[src/rtl/freq_ctrl.sv]
// freq_ctrl: sequencer around the digit frequency counter in the Huffman
// front end. A Go pulse clears the counter, then a valid/ready symbol
// stream is turned into registered increment commands. After a two-cycle
// settle window the (symbol, frequency) table is serialised downstream over
// a valid/ready handshake.
// Optional build macro FREQ_SKIP_ZERO_EN: emit only entries with a nonzero
// frequency. Without it, all NSYM entries are emitted in ascending order.
module freq_ctrl #(
  parameter int NSYM     = 10,
  parameter int CW       = 8,
  parameter int MAX_SYMS = 255
) (
  input  logic              Clk_in,
  input  logic              nRst,
  input  logic              Go,
  output logic              Busy,
  output logic              Done,
  input  logic              Sym_valid,
  input  logic [3:0]        Sym_data,
  input  logic              Sym_last,
  output logic              Sym_ready,
  output logic              Cnt_clr,
  output logic              Cnt_en,
  output logic [3:0]        Cnt_data,
  input  logic [NSYM*CW-1:0] Num_bus,
  output logic              Out_valid,
  input  logic              Out_ready,
  output logic [3:0]        Out_sym,
  output logic [CW-1:0]     Out_freq,
  output logic              Out_last,
  output logic [8:0]        Total,
  output logic              Err_overflow
);

  localparam int IW = 4;

  typedef enum logic [2:0] {
    S_IDLE,
    S_CLEAR,
    S_COUNT,
    S_SETTLE,
    S_DUMP,
    S_DONE
  } state_t;

  state_t        state, state_nx;
  logic [IW-1:0] idx;
  logic          settle_cnt;
  logic          cnt_en_r;
  logic [3:0]    cnt_data_r;
  logic [8:0]    total_r;
  logic          err_r;

  logic          sym_xfer;
  logic          sym_countable;
  logic          at_max;

  logic [IW-1:0] cur;
  logic          ent_valid;
  logic          ent_last;
  logic [CW-1:0] cur_freq;
  logic          accept;

  assign sym_xfer      = Sym_valid && (state == S_COUNT);
  assign sym_countable = (int'(Sym_data) < NSYM);
  assign at_max        = (total_r == 9'(MAX_SYMS - 1));

`ifdef FREQ_SKIP_ZERO_EN
  logic [NSYM-1:0] nz_mask;
  logic [IW-1:0]   last_nz;

  // Pick the lowest nonzero entry at or above idx, and the highest nonzero entry
  always_comb begin
    nz_mask   = '0;
    cur       = '0;
    ent_valid = 1'b0;
    last_nz   = '0;
    for (int unsigned k = 0; k < NSYM; k++) begin
      nz_mask[k] = |Num_bus[k*CW +: CW];
    end
    for (int unsigned k = 0; k < NSYM; k++) begin
      if (nz_mask[k]) last_nz = IW'(k);
    end
    // Descending scan so the lowest qualifying index wins
    for (int unsigned j = 0; j < NSYM; j++) begin
      if (nz_mask[NSYM-1-j] && (IW'(NSYM-1-j) >= idx)) begin
        cur       = IW'(NSYM-1-j);
        ent_valid = 1'b1;
      end
    end
    ent_last = ent_valid && (cur == last_nz);
  end
`else
  // Every entry is emitted in order; the final one carries the last flag
  always_comb begin
    cur       = idx;
    ent_valid = 1'b1;
    ent_last  = (idx == IW'(NSYM - 1));
  end
`endif

  // Frequency of the current entry, selected from the packed counter bus
  always_comb begin
    cur_freq = '0;
    for (int unsigned k = 0; k < NSYM; k++) begin
      if (cur == IW'(k)) cur_freq = Num_bus[k*CW +: CW];
    end
  end

  assign Out_valid = (state == S_DUMP) && ent_valid;
  assign accept    = Out_valid && Out_ready;

  // Next-state logic
  always_comb begin
    state_nx = state;
    case (state)
      S_IDLE:   if (Go) state_nx = S_CLEAR;
      S_CLEAR:  state_nx = S_COUNT;
      S_COUNT: begin
        if (sym_xfer) begin
          if (!sym_countable)          state_nx = S_SETTLE;
          else if (Sym_last || at_max) state_nx = S_SETTLE;
        end
      end
      S_SETTLE: if (settle_cnt) state_nx = S_DUMP;
      S_DUMP: begin
        if (!ent_valid)              state_nx = S_DONE;
        else if (accept && ent_last) state_nx = S_DONE;
      end
      S_DONE:   state_nx = S_IDLE;
      default:  state_nx = S_IDLE;
    endcase
  end

  // State register
  always_ff @(posedge Clk_in or negedge nRst) begin
    if (!nRst) state <= S_IDLE;
    else       state <= state_nx;
  end

  // Settle window counter and table index
  always_ff @(posedge Clk_in or negedge nRst) begin
    if (!nRst) begin
      settle_cnt <= 1'b0;
      idx        <= '0;
    end else begin
      settle_cnt <= (state == S_SETTLE) ? ~settle_cnt : 1'b0;
      if (state == S_SETTLE) idx <= '0;
      else if (accept)       idx <= cur + 1'b1;
    end
  end

  // Registered increment command, run total and overflow flag
  always_ff @(posedge Clk_in or negedge nRst) begin
    if (!nRst) begin
      cnt_en_r   <= 1'b0;
      cnt_data_r <= '0;
      total_r    <= '0;
      err_r      <= 1'b0;
    end else begin
      cnt_en_r <= sym_xfer && sym_countable;
      if (state == S_CLEAR) begin
        total_r <= '0;
        err_r   <= 1'b0;
      end else if (sym_xfer && sym_countable) begin
        cnt_data_r <= Sym_data;
        total_r    <= total_r + 1'b1;
        if (at_max && !Sym_last) err_r <= 1'b1;
      end
    end
  end

  assign Busy         = (state != S_IDLE);
  assign Done         = (state == S_DONE);
  assign Sym_ready    = (state == S_COUNT);
  assign Cnt_clr      = (state == S_CLEAR);
  assign Cnt_en       = cnt_en_r;
  assign Cnt_data     = cnt_data_r;
  assign Out_sym      = Out_valid ? cur : '0;
  assign Out_freq     = Out_valid ? cur_freq : '0;
  assign Out_last     = Out_valid && ent_last;
  assign Total        = total_r;
  assign Err_overflow = err_r;

endmodule

[config.mk]
export PLATFORM = ihp-sg13g2
export DESIGN_NAME = freq_ctrl
export DESIGN_NICKNAME = d
export VERILOG_FILES = /design/src/rtl/freq_ctrl.sv
export SDC_FILE = /design/constraint.sdc
export NUM_CORES = 1
export LEC_CHECK = 0
export BUFFER_PORTS_ARGS = -buffer_cell sg13g2_buf_2
export CAP_MARGIN = 10
export CORE_MARGIN = 20
export CORE_UTILIZATION = 44
export CTS_CLUSTER_SIZE = 7
export DETAILED_ROUTE_END_ITERATION = 10
export PLACE_DENSITY = 0.84
export SLEW_MARGIN = 25
export SYNTH_ARGS = -nofsm -noshare
export SYNTH_HDL_FRONTEND = slang
export SYNTH_SLANG_ARGS = --single-unit
[constraint.sdc]
create_clock -name Clk_in -period 1.75 [get_ports Clk_in]
set_input_delay 0.2625 -clock Clk_in [delete_from_list [all_inputs] [get_ports Clk_in]]
set_output_delay 0.2625 -clock Clk_in [all_outputs]
set_load 0.01 [all_outputs]
==> results of run 1 <==
cell type report:
| type | instances | area [um^2] |
|---|---|---|
| fill | 413 | 2670 |
| multi-input combinational | 194 | 2040 |
| timing repair buffer | 145 | 1280 |
| sequential | 23 | 1130 |
| inverter | 14 | 76.2 |
| clock buffer | 5 | 72.6 |
| clock inverter | 1 | 5.44 |
flip-flops by register name, indices dropped and copies added, names as in the netlist:
name / cells
Cnt_data: 4
Cnt_en: 1
cur: 4
state: 3
Total: 9
Err_overflow: 1
settle_cnt: 1
power breakdown:
part / internal, W / switching (W) / total [W]
combinational: 0.000256 / 0.000258 / 0.000515
sequential: 0.000868 / 0.0000674 / 0.000936
clock: 0.000107 / 0.000111 / 0.000218
worst paths after layout:
kind                                  start     endpoint  slack [ns]  depth (start not counted)
worst max register to register     state[2]     Total[7]        0.54                          6
worst max-delay path                 cur[2]  Out_freq[7]        0.17                          7
worst min register to register   settle_cnt   settle_cnt        0.28                          1
max in group asynchronous              nRst     state[1]        1.05                          3
worst min-delay path            Sym_data[3]  Cnt_data[3]        0.25                          3
min in group asynchronous              nRst  Cnt_data[2]        0.31                          1
synth_stat cells, drive strengths merged:
cell,instances
nor2,30
nand3,8
nand4,4
a22oi,25
nand2,20
o21ai,17
mux2,16
buf,14
a221oi,8
nand2b,5
mux4,2
and3,2
xnor2,3
nor2b,17
xor2,3
and4,2
dfrbpq,23
a21oi,13
inv,14
nand3b,3
and2,8
nor3,8
routing by layer:
metal	track usage, %	vias up
Metal1	-	1173
Metal2	24.7	1069
Metal3	11.5	83
Metal4	0	0
Metal5	0	-
through the flow:
stage                     utilization (%)  area, um^2  cells
after detailed placement             62.2        4520    376
after global placement               62.2        4520    376
after floorplan                         -        3390    245
after global routing                 63.3        4600    382
final                                63.3        4600    382
after CTS                            63.3        4600    382
worst max-delay path, delay by kind of cell, from the launching register on:
family,cells,cell delay [ns]
compound gates,3,0.36
buf+inv,2,0.27
mux,1,0.19
flops,1,0.25
simple gates,1,0.06
logic make-up (layout without fill, tap and decap cells):
kind of cell / after synthesis / after routing
AO/OA/AOI/OAI: 63 / 63
XOR/XNOR: 6 / 6
buffers and inverters: 28 / 165
flip-flops: 23 / 23
multiplexers: 18 / 18
AND/OR/NAND/NOR: 107 / 107
==> results.toml, run 1 <==
[status]
status = "finished, final reports clean"

[sta]
rsz0062_at_grt = "false"
min_period_ns = 1.58
fmax_ghz = 0.631
tns_ns = 0
drv_fanout = 0
hold_viol = 0
fin_ws_ns = 0.165
finalCritPeriodShare_pct = 90.6
slew_violations = 0
relSlewSlack_pct = 89.5
fin_worst_skew_ns = 0.00492
setup_viol = 0
hold_slack_ns = 0.248
tightest_slew_ns = 0.264

[route]
vias = 2325
highest_layer = "Metal4"
ant_nets = 0
drtPass1Iterations = 4
wl_metal4_um = 573
drtIter0Drc = 153
drc = 0
post_drt_wl_per_cell_um = 27.6
wl_metal3_um = 4140
routed_wl_um = 10500
via_per_inst = 6.09
wl_metal2_um = 5820

[placed_design]
gp_congestion = 0.523
preCtsSetupSlack_ns = 0.377
io_buffers = 122
dp_hpwl_um = 9020

[global_routing]
grt_pass1_vias = 2210
track_usage_pct = 8.63
grt_max_degree = 9
antenna_found_initial = 0
overflow = 0
grt_pass1_wl_um = 15500

[cells_and_area]
syn_to_final_growth_pct = 35.6
finalNetCount = 473
drive_gt1_share_pct = 34.6
antenna_cells = 0
layout.cells.most_common = "buf_2"
mostFrequentLayoutCells = "124 x buf_2, 30 x nor2_1, 25 x a22oi_1"

[worst_hold_path]
hold_path_class = "in2reg"

[logic_synthesis]
synth_cell_type_count = 28
synth_compound_area_share_pct = 19.5
syn_inst = 245
syn_avg_cell_area_um2 = 13.8
yosys.area_share.xor_xnor_pct = 2.57
syn_area_um2 = 3390
synthMuxAreaShare_pct = 10.9
synthTopCellsByArea = "dfrbpq_1 33%, mux2_1 8.0%, a22oi_1 8.0%"
synth_top_area_cell = "dfrbpq_1"
ys_seq_area_share_pct = 33.3
yosys_warnings = 1
synth_comb_area_leader = "simple AND/OR/NAND/NOR gates"
synthSimpleGateAreaFrac_pct = 27.2
ys_ff_latch = 23
yosys.area.top_type_share_pct = 33.3
syn_nets = 335

[power_and_ir_drop]
leakage_nw = 190
vdd_drop_max_mv = 7.63
p_total_w = 0.00167
power.density_nw_per_um2 = 363

[clocking]
worstSkewPairLatency_ns = 0.19
cts_hold_buf = 0
postCtsSetupBuffers = 0
h-tree-depth = 2
clock_sinks = 23
clk_path_buf_depth = 2
cts-resized-gates = 0
cts_tree = "done"
cts_inserted_buffers = 5
clk_pin_slew_ns = 0.04
cts-root-buf = "buf_4"

[floorplan]
core_um2 = 7260
die_area_um2 = 16300
start_util_pct = 46.7
die_h_um = 128
tap-cell-count = 0
die_width_um = 128
num_rows = 22
ios = 123

[worst_setup_path]
cp_max_fo = 8
crit_type = "reg2out"
cp-start-kind = "flip-flop"
worstSetupEndpointType = "output pin"
cp_cell_sequence = "buf_2 > mux2_1 > a221oi_1 > a21oi_1 > a221oi_1 > nor2_1 > buf_2"
crit_slowest_cell = "dfrbpq_1"
max_stage_delay_ns = 0.25
crit_arrival_ns = 1.32
cp.required_ns = 1.49

[run]
cap_violations = 0
No activity file was read; power rests on OpenSTA's default activity.
==> inputs of run 2 (changes only) <==
- ABC_AREA: not set -> 1
- CORE_UTILIZATION: 44 -> 42
- clock period: 1.75 -> 1.3 ns (I/O delays scaled with it)
==> results.toml, run 2 <==
[status]
status = "finished with violations"
violations = "negative setup slack"

[sta]
tightest_slew_ns = 0.285
finalCritPeriodShare_pct = 101
fin_ws_ns = -0.0161
tns_ns = -0.0263
min_period_ns = 1.32
fmax_ghz = 0.760
setup_viol = 2
drv_fanout = 0
rsz0062_at_grt = "true"
fin_worst_skew_ns = 0.00487
relSlewSlack_pct = 88.7
slew_violations = 0
hold_viol = 0

[logic_synthesis]
synth_top_area_cell = "dfrbpq_1"
synthFlopType = "dfrbpq_1"
yosys.area.top_type_share_pct = 33.6
ys_ff_latch = 23
ys_seq_area_share_pct = 33.6
yosys_warnings = 1
yosysMostFrequentCell = "nand2_1"
syn_avg_cell_area_um2 = 11.4
syn_nets = 384
syn_area_um2 = 3350
syn_inst = 294
synth_cell_type_count = 24
synthTopCellsByArea = "dfrbpq_1 34%, nand2_1 15%, nor2_1 9.5%"
synthTopCellsByCount = "71 x nand2_1, 44 x nor2_1, 32 x inv_1"

[cells_and_area]
layout.cells.most_common = "buf_2"
nFillCells = 416
syn_to_final_growth_pct = 43.4
finalNetCount = 529
mostFrequentLayoutCells = "126 x buf_2, 64 x nand2_1, 39 x nor2_1"
fin_area_um2 = 4810
drive_gt1_share_pct = 43.4
largest_reg_flops = 9
antenna_cells = 0

[global_routing]
track_usage_pct = 7.99
grt_max_degree = 9
overflow = 0
antenna_found_initial = 0
grt_pass1_vias = 2273
grt_pass1_wl_um = 14600

[floorplan]
die_area_um2 = 16700
start_util_pct = 45.4
tap-cell-count = 0
ios = 123
die_h_um = 129
core_um2 = 7380
die_width_um = 129
num_rows = 22

[route]
drtIter0Drc = 133
drtPass1Iterations = 4
drc = 0
post_drt_wl_per_cell_um = 24.0
vias = 2329
ant_nets = 0
routed_wl_um = 10500
via_per_inst = 5.32

[placed_design]
dpl_cell_area_um2 = 4480
io_buffers = 122
dp_hpwl_um = 8910
gp_congestion = 0.521

[clocking]
cts_inserted_buffers = 5
clk_pin_slew_ns = 0.04
worstSkewPairLatency_ns = 0.19
cts-root-buf = "buf_4"
cts_tree = "done"
clock_sinks = 23
clk_path_buf_depth = 2
h-tree-depth = 2

[run]
cap_violations = 0

[worst_setup_path]
cp.required_ns = 1.11
reg2regPathDepth = 6
cp-start-kind = "flip-flop"
worstSetupEndpointType = "output pin"
cp_cell_sequence = "inv_2 > nor2_2 > and2_2 > nand2_1 > nand3_1 > nor2_1 > a21oi_1 > buf_2"
cp_max_fo = 8
r2r_slack_ns = 0.16
max_stage_delay_ns = 0.21
r2r_end = "Cnt_data[0]"
crit_slowest_cell = "dfrbpq_2"
crit_arrival_ns = 1.12
reg2reg_from = "state[1]"
crit_type = "reg2out"

[worst_hold_path]
hold_depth = 3
min_to = "Cnt_data[3]"
hold_path_class = "in2reg"
min_from = "Sym_data[3]"

[power_and_ir_drop]
power.density_nw_per_um2 = 586
vdd_drop_max_mv = 9.45
leakage_nw = 187
[run 2: cell count changes after synthesis, moves of 13 or more]
cell     before  now
a22oi_1      25    4
o21ai_1      17    4
nor2_1       30   44
nand2_1      20   71
mux2_1       15    1
inv_1        14   32
nand3_1       8   26
[run 2: timing repair]
action | CTS | global route
pin swaps | 2 | 7
setup buffers | 7 | 4
resized for setup | 23 | 18
hold buffers | 0 | 0
endpoints found under the setup margin | 8 | 8
cloned | 0 | 0
[run 2: report_power, final]
group          switching [W]  internal, W
Sequential          0.000101      0.00120
Combinational       0.000689     0.000531
Clock               0.000150     0.000144
Total               0.000940      0.00188
[run 2: how the worst max path moves through the flow]
| stage | from | to | slack, ns | cells after the start |
|---|---|---|---|---|
| after global placement | cur[0] | Out_freq[3] | 0.07 | 9 |
| after floorplan | cur[2] | Out_freq[6] | 0.30 | 8 |
| after CTS | cur[0] | Out_freq[5] | -0.005 | 8 |
| after detailed placement | cur[2] | Out_freq[3] | 0.04 | 8 |
| final | cur[2] | Out_freq[1] | -0.02 | 8 |
| after global routing | cur[0] | Out_freq[0] | -0.08 | 8 |
[run 2: cell families after synthesis]
| kind of cell | after synthesis | share of synthesized area, % |
|---|---|---|
| buffers and inverters | 41 | 7.84 |
| muxes | 1 | 0.541 |
| and+or+nand+nor | 207 | 51.9 |
| DFF | 23 | 33.6 |
| AOI/OAI and AO/OA | 22 | 6.16 |
[run 2: per-stage QoR]
step                      cells  worst slack, ns  hold WS, ns  total power [W]  util, %
after floorplan             294            0.302        0.248          0.00197        -
after global placement      421           0.0710        0.262          0.00238     60.7
after detailed placement    421           0.0389        0.268          0.00241     60.7
after CTS                   434         -0.00486        0.179          0.00277     64.0
after global routing        438          -0.0833        0.176          0.00298     65.2
final                       438          -0.0161        0.180          0.00282     65.2
[run 2: layout make-up]
type / instances / area [um^2] / area share [%]
Multi-Input combinational cell: 230 / 2070 / 43.1
Sequential cell: 23 / 1130 / 23.6
Clock inverter: 1 / 5.44 / 0.113
Timing Repair Buffer: 144 / 1300 / 27.0
Inverter: 35 / 229 / 4.75
Clock buffer: 5 / 72.6 / 1.51
[run 2: per-layer routing]
layer | up-vias | routed length (um) | global-route usage [%]
Metal1 | 1239 | - | -
Metal2 | 1024 | 4830 | 18.7
Metal3 | 66 | 5290 | 13.8
Metal4 | 0 | 396 | 0.0570
Metal5 | - | 0 | 0
[run 2: worst max-delay path, delay by kind of cell (launching register included)]
family	cells	cell delay [ns]
flip-flops	1	0.21
AND/OR/NAND/NOR	5	0.48
AO/OA/AOI/OAI	1	0.09
buffers and inverters	2	0.16
==> inputs of run 3 (changes only) <==
- SETUP_SLACK_MARGIN: not set -> 0.4
==> results.toml, run 3 (synthesis gave the netlist of run 2 again) <==
[cells_and_area]
drive_gt1_share_pct = 55.2
final_cells = 469
multiInputGateArea_um2 = 2260
mostFrequentLayoutCells = "128 x buf_2, 56 x nand2_1, 29 x buf_1"
regArea_um2 = 1140
layout.cells.most_common = "buf_2"
final_util_pct = 75.6
syn_to_final_growth_pct = 66.4
finalNetCount = 559
nFillCells = 353
antenna_cells = 0
largest_reg_flops = 9

[floorplan]
ios = 123
num_rows = 22
tap-cell-count = 0
core_um2 = 7380
die_width_um = 129
start_util_pct = 45.4
die_area_um2 = 16700
die_h_um = 129

[clocking]
clk_path_buf_depth = 2
cts_inserted_buffers = 5
h-tree-depth = 2
worstSkewPairLatency_ns = 0.19
cts-root-buf = "buf_4"
clk_pin_slew_ns = 0.04
cts_hold_buf = 0
clock_sinks = 23
cts_tree = "done"

[power_and_ir_drop]
leakage_nw = 163
vdd_drop_max_mv = 4.30
power.density_nw_per_um2 = 607
p_total_w = 0.00339

[global_routing]
grt_pass1_wl_um = 17100
grt_pass1_vias = 2425
grt_max_degree = 9
track_usage_pct = 9.44
antenna_found_initial = 0
overflow = 0

[sta]
fmax_ghz = 0.747
drv_fanout = 0
fin_ws_ns = -0.0389
min_period_ns = 1.34
relSlewSlack_pct = 91.0
setup_viol = 8
hold_slack_ns = 0.201
fin_worst_skew_ns = 0.00644
slew_violations = 0
finalCritPeriodShare_pct = 103
hold_viol = 0
rsz0062_at_grt = "true"
tightest_slew_ns = 0.227

[status]
status = "finished with violations"
violations = "negative setup slack"

[worst_setup_path]
crit_type = "reg2out"
cp_max_fo = 4
worstSetupEndpointType = "output pin"
crit_arrival_ns = 1.14
cp_common_cell = "buf_2"
cp.required_ns = 1.11
crit_slowest_cell = "dfrbpq_2"
startpoint = "cur[2]"
cp_cell_sequence = "inv_4 > nor2_2 > buf_2 > nand2_2 > nor2b_1 > nor4_2 > buf_2 > a21oi_2 > buf_2"
r2r_slack_ns = 0.15
cp-start-kind = "flip-flop"
reg2reg_from = "cur[2]"
reg2regPathDepth = 10
max_stage_delay_ns = 0.22
cp-endpoint = "Out_freq[1]"
r2r_end = "state[0]"

[placed_design]
io_buffers = 122
preCtsSetupSlack_ns = 0.107
gp_congestion = 0.520
dp_hpwl_um = 8960
numPlacedInstances = 419

[worst_hold_path]
hold_depth = 2
hold_path_class = "in2reg"

[route]
drtIter0Drc = 144
vias = 2588
drtPass1Iterations = 4
post_drt_wl_per_cell_um = 25.9
via_per_inst = 5.52
drc = 0
routed_wl_um = 12200
ant_nets = 0

[run]
cap_violations = 0
## run 3: cell count changes in the layout (fill, tap and decap cells not counted), moves of 4 or more
cell	change
nor3_2	+11
a21oi_2	+9
inv_4	+4
nor2_2	+16
a21oi_1	-9
nor3_1	-11
buf_8	+10
buf_1	+13
nand2_1	-8
inv_1	-9
nand2_2	+8
nor2_1	-16
## run 3: critical path: cells and delay by family, from the launching register on
family | cells | cell delay, ns
compound gates | 1 | 0.07
simple gates | 4 | 0.34
flops | 1 | 0.22
buf+inv | 4 | 0.33
## run 3: area by class of cell
cell class,instances,area share (%)
Multi-Input combinational cell,230,40.4
Inverter,35,5.04
Clock inverter,1,0.0975
Sequential cell,23,20.4
Clock buffer,6,1.43
Timing Repair Buffer,174,32.6
## run 3: per-layer routing
metal	up-vias	GRT usage, %	wire [um]
Metal1	1305	-	-
Metal2	1199	27.1	7170
Metal3	84	12.5	4330
Metal4	0	0	652
Metal5	-	0	0
## run 3: power by group
part | switching (W) | total (W) | internal [W]
sequential | 0.000117 | 0.00133 | 0.00121
combinational | 0.000897 | 0.00175 | 0.000856
clock | 0.000154 | 0.000306 | 0.000153
## run 3: repair_timing
| item | 4_1_cts | 5_1_grt |
|---|---|---|
| gates resized for setup | 68 | 32 |
| pin swaps | 19 | 18 |
| setup buffers | 35 | 8 |
| endpoints found under the setup margin | 38 | 41 |
## run 3: how the worst min path moves through the flow
stage / startpoint / to / slack [ns]
after floorplan: settle_cnt / settle_cnt / 0.25
after global placement: settle_cnt / settle_cnt / 0.26
after global routing: Sym_data[3] / Cnt_data[3] / 0.20
final: Sym_data[0] / Cnt_data[0] / 0.20
after detailed placement: settle_cnt / settle_cnt / 0.27
after CTS: Sym_data[1] / Cnt_data[1] / 0.18
## run 3: per-stage QoR
| step | TNS, ns | cell area (um^2) |
|---|---|---|
| 6_report | -0.168 | 5580 |
| 5_1_grt | -0.752 | 5580 |
| 4_1_cts | 0 | 5330 |
| 3_5_place_dp | 0 | 4580 |
| 3_3_place_gp | 0 | 4580 |
| 2_1_floorplan | 0 | 3500 |
